File: src/rtl/load_store_unit.sv
// Memory-stage load/store unit: aligns store data and byte enables, extends load data,
// and stalls the pipeline with a req/ack handshake until data memory responds.
`timescale 1ns/1ps

module load_store_unit #(
`ifdef XLEN_64
   parameter int XLEN = 64
`else
   parameter int XLEN = 32
`endif
) (
   input  logic                clk,
   input  logic                reset_n,
   input  logic                req_valid,
   input  logic                req_is_store,
   input  logic [XLEN-1:0]     req_addr,
   input  logic [XLEN-1:0]     req_wdata,
   input  logic [1:0]          req_store_type,
   input  logic [2:0]          req_trunc_type,
   input  logic                flush,
   output logic                stall_m,
   output logic                misaligned,
   output logic                mem_req,
   output logic                mem_we,
   output logic [XLEN-1:0]     mem_addr,
   output logic [XLEN/8-1:0]   mem_be,
   output logic [XLEN-1:0]     mem_wdata,
   input  logic                mem_ack,
   input  logic [XLEN-1:0]     mem_rdata,
   output logic                load_valid,
   output logic [XLEN-1:0]     load_data
);

   localparam int NB   = XLEN / 8;
   localparam int OFFW = $clog2(NB);

   localparam logic [1:0] STORE_BYTE        = 2'd0;
   localparam logic [1:0] STORE_HALF_WORD   = 2'd1;
   localparam logic [1:0] STORE_WORD        = 2'd2;
   localparam logic [1:0] STORE_DOUBLE_WORD = 2'd3;

   localparam logic [2:0] BYTE               = 3'd0;
   localparam logic [2:0] HALF_WORD          = 3'd1;
   localparam logic [2:0] WORD               = 3'd2;
   localparam logic [2:0] BYTE_UNSIGNED      = 3'd3;
   localparam logic [2:0] HALF_WORD_UNSIGNED = 3'd4;
   localparam logic [2:0] WORD_UNSIGNED      = 3'd5;

   typedef enum logic [1:0] {IDLE, WAIT_ACK, DONE} state_e;

   state_e            state_q, state_d;
   logic              squash_q, squash_d;
   logic              mem_we_q, mem_we_d;
   logic [NB-1:0]     mem_be_q, mem_be_d;
   logic [XLEN-1:0]   mem_addr_q, mem_addr_d;
   logic [XLEN-1:0]   mem_wdata_q, mem_wdata_d;
   logic [OFFW-1:0]   off_q, off_d;
   logic [2:0]        trunc_q, trunc_d;
   logic              load_valid_q, load_valid_d;
   logic [XLEN-1:0]   load_data_q, load_data_d;
   logic              misaligned_q, misaligned_d;

   logic [OFFW-1:0]   off;
   logic [1:0]        size;
   logic              fault;
   logic [NB-1:0]     be;
   logic [XLEN-1:0]   rdata_shifted;
   logic [XLEN-1:0]   load_ext;

   assign off = req_addr[OFFW-1:0];

   // Access size as log2(bytes); loads derive it from the truncation type.
   always_comb begin
      size = 2'd0;
      if (req_is_store) begin
         size = req_store_type;
      end else begin
         case (req_trunc_type)
            BYTE, BYTE_UNSIGNED:           size = 2'd0;
            HALF_WORD, HALF_WORD_UNSIGNED: size = 2'd1;
            WORD, WORD_UNSIGNED:           size = 2'd2;
            default:                       size = (XLEN == 64) ? 2'd3 : 2'd2;
         endcase
      end
   end

   always_comb begin
      fault = 1'b0;
      be    = '1;
      case (size)
         2'd0: fault = 1'b0;
         2'd1: fault = off[0];
         2'd2: fault = (off[1:0] != 2'b00);
         default: fault = (XLEN == 32) || (off != '0);
      endcase
      if (req_is_store) begin
         case (req_store_type)
            STORE_BYTE:      be = NB'(1) << off;
            STORE_HALF_WORD: be = NB'(3) << off;
            STORE_WORD:      be = NB'(15) << off;
            default:         be = '1;
         endcase
      end
   end

   always_comb begin
      rdata_shifted = mem_rdata >> {off_q, 3'b000};
      case (trunc_q)
         BYTE:               load_ext = XLEN'($signed(rdata_shifted[7:0]));
         HALF_WORD:          load_ext = XLEN'($signed(rdata_shifted[15:0]));
         WORD:               load_ext = XLEN'($signed(rdata_shifted[31:0]));
         BYTE_UNSIGNED:      load_ext = XLEN'(rdata_shifted[7:0]);
         HALF_WORD_UNSIGNED: load_ext = XLEN'(rdata_shifted[15:0]);
         WORD_UNSIGNED:      load_ext = XLEN'(rdata_shifted[31:0]);
         default:            load_ext = rdata_shifted;
      endcase
   end

   always_comb begin
      state_d      = state_q;
      squash_d     = squash_q;
      mem_we_d     = mem_we_q;
      mem_be_d     = mem_be_q;
      mem_addr_d   = mem_addr_q;
      mem_wdata_d  = mem_wdata_q;
      off_d        = off_q;
      trunc_d      = trunc_q;
      load_valid_d = 1'b0;
      load_data_d  = load_data_q;
      misaligned_d = 1'b0;
      stall_m      = 1'b0;
      case (state_q)
         IDLE: begin
            if (req_valid && !flush) begin
               if (fault) begin
                  misaligned_d = 1'b1;
               end else begin
                  stall_m     = 1'b1;
                  state_d     = WAIT_ACK;
                  squash_d    = 1'b0;
                  mem_we_d    = req_is_store;
                  mem_be_d    = be;
                  mem_addr_d  = {req_addr[XLEN-1:OFFW], OFFW'(0)};
                  mem_wdata_d = req_wdata << {off, 3'b000};
                  off_d       = off;
                  trunc_d     = req_trunc_type;
               end
            end
         end
         WAIT_ACK: begin
            stall_m = 1'b1;
            if (flush) squash_d = 1'b1;
            // A flush arriving with the ack still squashes the result.
            if (mem_ack) begin
               state_d = DONE;
               if (!mem_we_q && !squash_q && !flush) begin
                  load_valid_d = 1'b1;
                  load_data_d  = load_ext;
               end
            end
         end
         DONE: begin
            state_d  = IDLE;
            squash_d = 1'b0;
         end
         default: state_d = IDLE;
      endcase
   end

   always_ff @(posedge clk or negedge reset_n) begin
      if (!reset_n) begin
         state_q      <= IDLE;
         squash_q     <= 1'b0;
         mem_we_q     <= 1'b0;
         mem_be_q     <= '0;
         mem_addr_q   <= '0;
         mem_wdata_q  <= '0;
         off_q        <= '0;
         trunc_q      <= '0;
         load_valid_q <= 1'b0;
         load_data_q  <= '0;
         misaligned_q <= 1'b0;
      end else begin
         state_q      <= state_d;
         squash_q     <= squash_d;
         mem_we_q     <= mem_we_d;
         mem_be_q     <= mem_be_d;
         mem_addr_q   <= mem_addr_d;
         mem_wdata_q  <= mem_wdata_d;
         off_q        <= off_d;
         trunc_q      <= trunc_d;
         load_valid_q <= load_valid_d;
         load_data_q  <= load_data_d;
         misaligned_q <= misaligned_d;
      end
   end

   assign mem_req    = (state_q == WAIT_ACK);
   assign mem_we     = mem_we_q;
   assign mem_be     = mem_be_q;
   assign mem_addr   = mem_addr_q;
   assign mem_wdata  = mem_wdata_q;
   assign load_valid = load_valid_q;
   assign load_data  = load_data_q;
   assign misaligned = misaligned_q;

endmodule

File: config.mk
export PLATFORM = asap7
export DESIGN_NAME = load_store_unit
export DESIGN_NICKNAME = d
export VERILOG_FILES = /design/src/rtl/load_store_unit.sv
export SDC_FILE = /design/constraint.sdc
export NUM_CORES = 1
export LEC_CHECK = 0
export ABC_AREA = 1
export ABC_CLOCK_PERIOD_IN_PS = 179
export BUFFER_PORTS_ARGS = -buffer_cell BUFx2_ASAP7_75t_R
export CORE_ASPECT_RATIO = 0.9
export CORE_MARGIN = 1.2
export CORE_UTILIZATION = 49
export CORNER = BC
export CTS_BUF_LIST = BUFx8_ASAP7_75t_R
export DETAILED_ROUTE_END_ITERATION = 10
export PLACE_DENSITY_LB_ADDON = 0.1
export SETUP_SLACK_MARGIN = 15.0
export SLEW_MARGIN = 30
export SYNTH_ARGS = -nofsm -noshare
export SYNTH_HDL_FRONTEND = slang
export SYNTH_SLANG_ARGS = --single-unit
File: constraint.sdc
# times in ps, capacitances in fF
create_clock -name clk -period 179 [get_ports clk]
set_input_delay 0 -clock clk [delete_from_list [all_inputs] [get_ports clk]]
set_output_delay 0 -clock clk [all_outputs]
set_load 10 [all_outputs]
==> impl_metrics.env, run 1 <==
export IMPL_setup_viol=88
export IMPL_synth_compound_area_share_pct=24.6
export IMPL_htreeDepth=3
export IMPL_core_um2=188
export IMPL_crit_chain="AND2x4, NAND2x2, NOR2x2, BUFx6f, BUFx6f, BUFx12f, BUFx12f, NAND2x1, OAI21x1"
export IMPL_cts_root_buf="BUFx8"
export IMPL_tns_ps=-497
export IMPL_critical_path_class="flop to flop"
export IMPL_max_freq_mhz=5210
export IMPL_synth_main_ff_cell="DFFASRHQNx1"
export IMPL_drv_cap=0
export IMPL_whs_ps=-0.660
export IMPL_netlist_instances=717
export IMPL_syn_area_um2=93.6
export IMPL_ant_nets=0
export IMPL_rows=48
export IMPL_grt_pass1_vias=7979
export IMPL_die_h_um=15.5
export IMPL_dp_hpwl_um=1710
export IMPL_post_drt_wl_per_cell_um=1.93
export IMPL_cp_max_fo=12
export IMPL_powerDensity_nw_per_um2=36400
export IMPL_synth_seq_area_share_pct=44.1
export IMPL_clock_sinks=109
export IMPL_die_area_um2=263
export IMPL_post_synth_cell_area_avg_um2=0.131
export IMPL_synth_xor_area_share_pct=0.343
export IMPL_synth_area_leaders="DFFASRHQNx1 44%, OAI21x1 10%, NAND2x1 8.7%"
export IMPL_rsz0062_at_grt="yes"
export IMPL_syn2layout_area_growth_pct=58.1
export IMPL_worst_slack_ps=-12.9
export IMPL_grt_pass1_wl_um=3970
export IMPL_hold_class="input port to flop"
export IMPL_worst_pin_slew_ps=114
export IMPL_drtPass1Iterations=4
export IMPL_grtUsageTotal_pct=11.7
export IMPL_synth_cell_type_count=34
export IMPL_cts_made_buffers=9
export IMPL_cpPeakStageDelay_ps=56
export IMPL_num_io_pins=212
export IMPL_wl_m4_um=331
export IMPL_drive_gt1_share_pct=51.2
export IMPL_post_place_cells=1132
export IMPL_grt_overflow=0
export IMPL_fin_cells=1392
export IMPL_violations="negative hold slack, negative setup slack"
export IMPL_n_antenna_cell=0
export IMPL_wl_m2_um=904
export IMPL_p_leak_nw=84.4
export IMPL_synth_adder_area_share_pct=0
export IMPL_grt_start_max_net_pins=42
export IMPL_drtIter0Drc=167
export IMPL_synth_simple_gate_area_share_pct=20.2
export IMPL_synth_top_area_share_pct=44.1
export IMPL_async_flop_share_pct=100
export IMPL_route_m3_wl_um=1300
export IMPL_irDropWorstVdd_mv=14.6
export IMPL_final_common_cell="BUFx2"
export IMPL_cpMaxStageDelayCell="DFFASRHQNx1"
export IMPL_die_width_um=17.0
export IMPL_synth_top_area_cell="DFFASRHQNx1"
export IMPL_post_route_drc_count=0
export IMPL_nNetsFinal=1398
export IMPL_vias=8741
export IMPL_port_buffers=209
export IMPL_cts_tree="built"
export IMPL_slew_viol_final=0
export IMPL_finalCritPeriodShare_pct=107
export IMPL_hold_viol=1
export IMPL_crit_path_end_kind="flop"
export IMPL_skew_ps=3.10
export IMPL_cts_buffer_depth=2
export IMPL_outcome="finished with violations"
export IMPL_synth_comb_area_leader="compound AO/OA/AOI/OAI gates"
export IMPL_worstPathArrival_ps=231
export IMPL_start_kind="flop"
export IMPL_clk_latency_ps=43
export IMPL_start_util_pct=49.7
export IMPL_slew_headroom_pct=64.4
export IMPL_most_common_layout_cells="413 x BUFx2, 136 x INVx1, 109 x DFFASRHQNx1, 109 x TIEHIx1, 82 x OAI21x1"
export IMPL_crit_required_ps=218
export IMPL_vias_per_cell=6.28
export IMPL_period_needed_ps=192
export IMPL_gp_congestion=0.567
export IMPL_clk_pin_slew_ps=17
export IMPL_drt_total_wl_um=2680
export IMPL_yosysWarningCount=1
export IMPL_ys_ff_latch=109
critical path: cells and delay by family, from the launching register on:
family	cells	cell delay (ps)
flip-flops	1	56
buffers and inverters	4	59
AO/OA/AOI/OAI	1	9
AND/OR/NAND/NOR	4	54
sequential cells by signal (all words and copies together) (netlist names), 2 cells and up:
| signal | count |
|---|---|
| mem_addr | 30 |
| state_q | 2 |
| trunc_q | 3 |
| off_q | 2 |
| load_data | 32 |
| mem_wdata | 32 |
| mem_be | 4 |
per-stage QoR:
stage / util (%) / hold slack (ps) / worst slack (ps) / total power, mW / cell area [µm²]
6_report: 78.7 / -0.660 / -12.9 / 5.39 / 148
4_1_cts: 74.4 / 0.0407 / -14.0 / 5.21 / 140
3_3_place_gp: 62.7 / 15.2 / 0.762 / 4.40 / 118
2_1_floorplan: - / -16.9 / -17.4 / 3.78 / 98.7
3_5_place_dp: 62.7 / 15.5 / -1.36 / 4.41 / 118
5_1_grt: 78.7 / -0.516 / -16.8 / 5.53 / 148
metal layers:
layer,share of wire [%],global-route usage [%],up-vias
M2,34,26.6,4649
M6,0,0,0
M7,0,0,-
M3,49,22.8,678
M4,12,3.74,128
M5,5.3,4.15,0
M1,-,-,3286
synthesized netlist by cell type, types with 7 or more instances:
library cell,count
INVx1,139
DFFASRHQNx1,109
NAND2x1,93
OAI21x1,82
AO21x1,53
NOR2x1,38
AND2x2,37
BUFx2,26
OA21x2,23
AOI21x1,20
AND3x1,15
OR2x2,10
BUFx3,9
AOI22x1,8
OR4x1,8
AO22x1,7
OA22x2,7
final cells by class:
type / instances / area [µm²]
multi-input cells: 421 / 45.8
repair buffers: 496 / 44.1
flip-flops and latches: 109 / 41.3
fillers: 838 / 40.2
inverters: 143 / 6.50
tie cells: 111 / 4.86
well taps: 96 / 2.80
clock buffers: 9 / 1.57
clock inverters: 7 / 1.14
what timing repair did:
item,in CTS,in global routing
setup buffers,15,7
endpoints found under the setup margin,102,106
resized for setup,42,115
hold endpoints to repair,129,0
hold buffers,207,0
cloned,8,7
pin swaps,16,24
worst paths after layout:
| check | from | endpoint | slack, ps | cells past startpoint |
|---|---|---|---|---|
| setup reg to reg | state_q[1] | mem_addr[8] | -13 | 9 |
| hold reg to reg | mem_wdata[7] | mem_wdata[7] | 38 | 1 |
| min in group asynchronous | reset_n | load_data[4] | 3 | 4 |
| max in group asynchronous | reset_n | load_data[25] | 127 | 4 |
| setup / recovery | state_q[1] | mem_addr[8] | -13 | 9 |
| hold / removal | req_is_store | mem_we | -0.7 | 5 |
report_power, final:
part | switching (mW) | internal (mW)
Combinational | 2.06 | 1.16
Clock | 0.358 | 0.260
Sequential | 0.246 | 1.31
Total | 2.66 | 2.73
cells by family after synthesis:
| logic type | after synthesis |
|---|---|
| buffers and inverters | 185 |
| DFF | 109 |
| AOI/OAI and AO/OA | 209 |
| xor gates and xnor gates | 2 |
| other | 2 |
| and+or+nand+nor | 210 |
Power figures use the tool's default switching activity.
==> run 2: changes to the inputs <==
--- a/config.mk
+++ b/config.mk
@@ -7,7 +7,7 @@
 export LEC_CHECK = 0
 export ABC_AREA = 1
 export ABC_CLOCK_PERIOD_IN_PS = 179
-export BUFFER_PORTS_ARGS = -buffer_cell BUFx2_ASAP7_75t_R
+export BUFFER_PORTS_ARGS = -buffer_cell BUFx4_ASAP7_75t_R
 export CORE_ASPECT_RATIO = 0.9
 export CORE_MARGIN = 1.2
 export CORE_UTILIZATION = 49
==> run 2 against run 1 <==
The flow finishes with violations (negative hold slack). Sequential power barely moved. Sequential share of layout area rose by 0.088 points. Core utilization fell by 0.25 points. Total power rose by 2.1%. First-iteration DRC count fell by 18%. Routed wire length fell by 4.6%.
==> impl_metrics.env, run 2 (synthesis gave the netlist of run 1 again) <==
export IMPL_gp_congestion=0.561
export IMPL_grt_pass1_vias=7508
export IMPL_whs_ps=-1.33
export IMPL_crit_chain="AND2x4, NAND2x2, NOR2x2, BUFx6f, BUFx12f, BUFx12f, OAI21x1"
export IMPL_hold_class="input port to flop"
export IMPL_outcome="finished with violations"
export IMPL_nNetsFinal=1325
export IMPL_power_mw=5.50
export IMPL_htreeDepth=3
export IMPL_setup_viol=0
export IMPL_cp_max_fo=5
export IMPL_grt_pass1_wl_um=3730
export IMPL_p_int_mw=2.89
export IMPL_p_leak_nw=86.2
export IMPL_rsz0062_at_grt="yes"
export IMPL_post_route_drc_count=0
export IMPL_vias=8292
export IMPL_n_antenna_cell=0
export IMPL_port_buffers=209
export IMPL_drtPass1Iterations=4
export IMPL_clock_sinks=109
export IMPL_clk_latency_ps=42
export IMPL_cp_startpoint="state_q[0]"
export IMPL_max_freq_mhz=5700
export IMPL_slew_headroom_pct=53.4
export IMPL_drive_gt1_share_pct=48.0
export IMPL_cts_tree="built"
export IMPL_p_sw_share_pct=47.4
export IMPL_switching_power_mw=2.61
export IMPL_post_drt_wl_per_cell_um=1.94
export IMPL_cpPeakStageDelay_ps=46
export IMPL_drt_total_wl_um=2560
export IMPL_core_um2=188
export IMPL_violations="negative hold slack"
export IMPL_final_common_cell="BUFx4"
export IMPL_cpMaxStageDelayCell="DFFASRHQNx1"
export IMPL_slew_viol_final=0
export IMPL_grt_start_max_net_pins=42
export IMPL_die_h_um=15.5
export IMPL_hold_viol=2
export IMPL_tns_ps=0
export IMPL_grt_overflow=0
export IMPL_finalCritPeriodShare_pct=98.1
export IMPL_power_frac_seq_pct=28.2
export IMPL_cts_buffer_depth=2
export IMPL_critical_path_class="flop to flop"
export IMPL_rows=48
export IMPL_combPwrFrac_pct=60.6
export IMPL_die_width_um=17.0
export IMPL_n_fill_cell=907
export IMPL_cpMostUsedCell="BUFx12f"
export IMPL_drtIter0Drc=137
export IMPL_post_place_cells=1122
export IMPL_vias_per_cell=6.29
export IMPL_crit_path_end_kind="flop"
export IMPL_most_common_layout_cells="207 x BUFx4, 149 x BUFx2, 138 x INVx1"
export IMPL_fin_cells=1319
export IMPL_powerDensity_nw_per_um2=37300
export IMPL_worstPathArrival_ps=204
export IMPL_grtUsageTotal_pct=10.8
export IMPL_clk_pin_slew_ps=16
export IMPL_p_clk_share_pct=11.2
export IMPL_path_buf_inv=3
export IMPL_cts_root_buf="BUFx8"
export IMPL_start_util_pct=49.7
export IMPL_num_io_pins=212
export IMPL_start_kind="flop"
export IMPL_ant_nets=0
export IMPL_reg2reg_from="state_q[0]"
export IMPL_skew_ps=2.57
export IMPL_drv_cap=0
export IMPL_cts_made_buffers=9
export IMPL_worst_pin_slew_ps=149
export IMPL_irDropWorstVdd_mv=14.4
export IMPL_cp_top_family="buffers and inverters"
export IMPL_die_area_um2=263
export IMPL_crit_required_ps=208
export IMPL_dp_hpwl_um=1700
export IMPL_period_needed_ps=176
export IMPL_min_from="req_wdata[11]"
export IMPL_syn2layout_area_growth_pct=57.6
run 2: final cells by class:
type                            count  area (µm²)  share of cell area, %
Multi-Input combinational cell    421        46.1                   31.2
Timing Repair Buffer              423        43.2                   29.3
Sequential cell                   109        41.3                   28.0
Inverter                          143        6.44                   4.37
Tie cell                          111        4.86                   3.29
Tap cell                           96        2.80                   1.90
Clock buffer                        9        1.57                   1.07
Clock inverter                      7        1.34                  0.909
run 2: power groups by stage:
stage                     registers, mW  clock network, mW  logic (mW)
after floorplan                    1.54                  0        2.24
after global placement             1.57                  0        3.06
after detailed placement           1.58                  0        3.07
after CTS                          1.55              0.621        3.19
after global routing               1.57              0.644        3.44
final                              1.55              0.617        3.33
run 2: metal layers:
layer  vias up  wire, µm  share of wire (%)  track usage, %
M1        3140         -                  -               -
M2        4414       918                 36            25.1
M3         616      1210                 47            20.8
M4         122       303                 12            3.53
M5           0       123                4.8            3.76
M6           0         0                  0               0
M7           -         0                  0               0
run 2: stage by stage:
stage | cell area (µm²) | setup slack (ps) | utilization [%]
after detailed placement | 123 | -0.102 | 65.2
final | 148 | 3.48 | 78.4
after global placement | 123 | 1.82 | 65.2
after CTS | 138 | 5.34 | 73.1
after floorplan | 98.7 | -17.4 | -
after global routing | 148 | -2.73 | 78.4
run 2: what timing repair did:
action / in CTS / in global routing
setup buffers: 9 / 4
hold buffers: 143 / 5
pin swaps: 7 / 69
cloned: 1 / 19
setup endpoints to repair: 105 / 107
gates resized for setup: 13 / 134
endpoints found under the hold margin: 121 / 5
run 2: worst register-to-register path, delay by kind of cell (launching register included):
family	cells	stage delay [ps]
DFF	1	46
and+or+nand+nor	3	46
AOI/OAI and AO/OA	1	15
buffers and inverters	3	55
run 2: worst paths after layout:
check                                      to  slack (ps)  cells past startpoint
worst max register to register      mem_be[1]           3                      7
worst max-delay path                mem_be[1]           3                      7
worst min-delay path            mem_wdata[11]          -1                      6
min in group asynchronous       load_data[10]           9                      5
worst min register to register   mem_addr[24]          38                      1
max in group asynchronous       mem_wdata[11]         106                      5
==> run 3: changes to the inputs <==
--- a/config.mk
+++ b/config.mk
@@ -6,11 +6,11 @@
 export NUM_CORES = 1
 export LEC_CHECK = 0
 export ABC_AREA = 1
-export ABC_CLOCK_PERIOD_IN_PS = 179
+export ABC_CLOCK_PERIOD_IN_PS = 200
 export BUFFER_PORTS_ARGS = -buffer_cell BUFx4_ASAP7_75t_R
 export CORE_ASPECT_RATIO = 0.9
-export CORE_MARGIN = 1.2
-export CORE_UTILIZATION = 49
+export CORE_MARGIN = 0.75
+export CORE_UTILIZATION = 50
 export CORNER = BC
 export CTS_BUF_LIST = BUFx8_ASAP7_75t_R
 export DETAILED_ROUTE_END_ITERATION = 10
==> constraint.sdc (replaced) <==
# times in ps, capacitances in fF
create_clock -name clk -period 200 [get_ports clk]
set_input_delay 0 -clock clk [delete_from_list [all_inputs] [get_ports clk]]
set_output_delay 0 -clock clk [all_outputs]
set_load 10 [all_outputs]
==> run 3 against run 2 <==
The flow now finishes without violations. Core utilization fell by 3.5 points. Register-to-register slack improved by 6 ps. Critical path depth fell by 1. Design area fell by 7.2%. Setup slack improved by 5.6 ps. Worst hold slack improved by 2.4 ps. Routed wire length fell by 13%. Non-clock buffer count fell by 31. Clock-buffer cell count rose by 1. Clock power fell by 12%. Final cell count fell by 2.5%. Total power fell by 14%. Critical path type unchanged.
==> impl_metrics.env, run 3 (synthesis gave the netlist of run 1 again) <==
export IMPL_outcome="finished clean"
export IMPL_slew_headroom_pct=53.0
export IMPL_gp_congestion=0.613
export IMPL_die_area_um2=231
export IMPL_critical_path_class="flop to flop"
export IMPL_fin_cells=1286
export IMPL_irDropWorstVdd_mv=10.5
export IMPL_num_io_pins=212
export IMPL_path_buf_inv=1
export IMPL_ant_nets=0
export IMPL_crit_path_end_kind="flop"
export IMPL_powerDensity_nw_per_um2=34600
export IMPL_power_mw=4.74
export IMPL_crit_chain="AND2x4, NAND2x2, NOR2x2, BUFx24, NAND2x1, OAI21x1"
export IMPL_nNetsFinal=1294
export IMPL_vias=7904
export IMPL_final_common_cell="BUFx4"
export IMPL_wl_m4_um=263
export IMPL_wl_m2_um=821
export IMPL_whs_ps=1.09
export IMPL_setup_viol=0
export IMPL_die_h_um=14.5
export IMPL_grt_pass1_wl_um=3530
export IMPL_p_leak_nw=73.7
export IMPL_rr_worst_depth=6
export IMPL_grt_overflow=0
export IMPL_cts_root_buf="BUFx8"
export IMPL_slew_viol_final=0
export IMPL_clk_pin_slew_ps=17
export IMPL_drt_total_wl_um=2230
export IMPL_die_width_um=15.9
export IMPL_post_route_util_pct=74.9
export IMPL_post_place_ws_ps=7.92
export IMPL_drtPass1Iterations=3
export IMPL_min_from="req_wdata[31]"
export IMPL_start_kind="flop"
export IMPL_period_needed_ps=191
export IMPL_post_drt_wl_per_cell_um=1.73
export IMPL_grtUsageTotal_pct=11.9
export IMPL_reg2reg_from="state_q[0]"
export IMPL_cpPeakStageDelay_ps=46
export IMPL_finalCritPeriodShare_pct=95.5
export IMPL_reg2reg_setup_slack_ps=9
export IMPL_post_route_drc_count=0
export IMPL_port_buffers=209
export IMPL_hold_viol=0
export IMPL_min_to="mem_wdata[31]"
export IMPL_cts_made_buffers=9
export IMPL_grt_start_max_net_pins=57
export IMPL_vias_per_cell=6.15
export IMPL_crit_required_ps=236
export IMPL_cts_buffer_depth=2
export IMPL_dpl_cell_area_um2=122
export IMPL_post_place_cells=1113
export IMPL_route_m3_wl_um=1040
export IMPL_clk_latency_ps=42
export IMPL_drive_gt1_share_pct=42.3
export IMPL_hold_depth=5
export IMPL_worstPathArrival_ps=227
export IMPL_cts_tree="built"
export IMPL_n_antenna_cell=0
export IMPL_cpMaxStageDelayCell="DFFASRHQNx1"
export IMPL_cp_top_family="simple AND/OR/NAND/NOR gates"
export IMPL_final_area_um2=137
export IMPL_clock_sinks=109
export IMPL_syn2layout_area_growth_pct=46.4
export IMPL_htreeDepth=3
export IMPL_hold_class="input port to flop"
export IMPL_rr_endpoint="mem_wdata[10]"
export IMPL_drv_cap=0
export IMPL_tns_ps=0
export IMPL_worst_pin_slew_ps=150
export IMPL_dp_hpwl_um=1600
export IMPL_worst_slack_ps=9.04
export IMPL_max_freq_mhz=5240
export IMPL_grt_pass1_vias=7468
export IMPL_start_util_pct=51.2
export IMPL_rows=47
export IMPL_most_common_layout_cells="208 x BUFx4, 147 x BUFx2, 138 x INVx1"
export IMPL_cp_max_fo=56
export IMPL_core_um2=183
export IMPL_drtIter0Drc=218
export IMPL_skew_ps=2.65
export IMPL_rsz0062_at_grt="yes"
-- run 3: worst register-to-register path, stage by stage (launching register included) --
cell and delay [ps]:
DFFASRHQNx1 46, AND2x4 20, NAND2x2 10, NOR2x2 12
BUFx24 24, NAND2x1 62, OAI21x1 12
-- run 3: cell type report --
| type | count | area, µm² |
|---|---|---|
| Inverter | 143 | 6.36 |
| Timing Repair Buffer | 392 | 36.7 |
| Tap cell | 94 | 2.74 |
| Clock inverter | 6 | 0.729 |
| Clock buffer | 10 | 1.75 |
| Fill cell | 981 | 45.9 |
| Tie cell | 111 | 4.86 |
| Sequential cell | 109 | 41.3 |
| Multi-Input combinational cell | 421 | 42.6 |
-- run 3: what timing repair did --
item,in CTS,in global routing
pin swaps,1,6
hold buffers,146,0
resized for setup,5,16
gates cloned,0,3
setup endpoints to repair,21,74
hold endpoints to repair,129,0
setup buffers,4,4
-- run 3: report_power, final --
part / internal (mW) / switching [mW] / leakage (nW) / total, mW
clock network: 0.246 / 0.296 / 1.91 / 0.542
registers: 1.18 / 0.219 / 12.6 / 1.39
logic: 1.06 / 1.74 / 59.2 / 2.80
-- run 3: worst max-delay path by stage --
| stage | depth (start not counted) | end | from |
|---|---|---|---|
| 2_1_floorplan | 8 | load_data[22] | state_q[1] |
| 3_3_place_gp | 7 | load_data[30] | off_q[0] |
| 3_5_place_dp | 7 | load_data[22] | off_q[0] |
| 4_1_cts | 6 | stall_m | state_q[1] |
| 5_1_grt | 8 | load_data[22] | off_q[0] |
| 6_report | 6 | mem_wdata[10] | state_q[0] |
-- run 3: layer usage --
metal	vias up	share of wire [%]	global-route usage [%]
M1	3078	-	-
M2	4191	37	28.6
M3	510	47	22.4
M4	125	12	3.72
M5	0	4.8	4.07
M6	0	0	0
M7	-	0	0
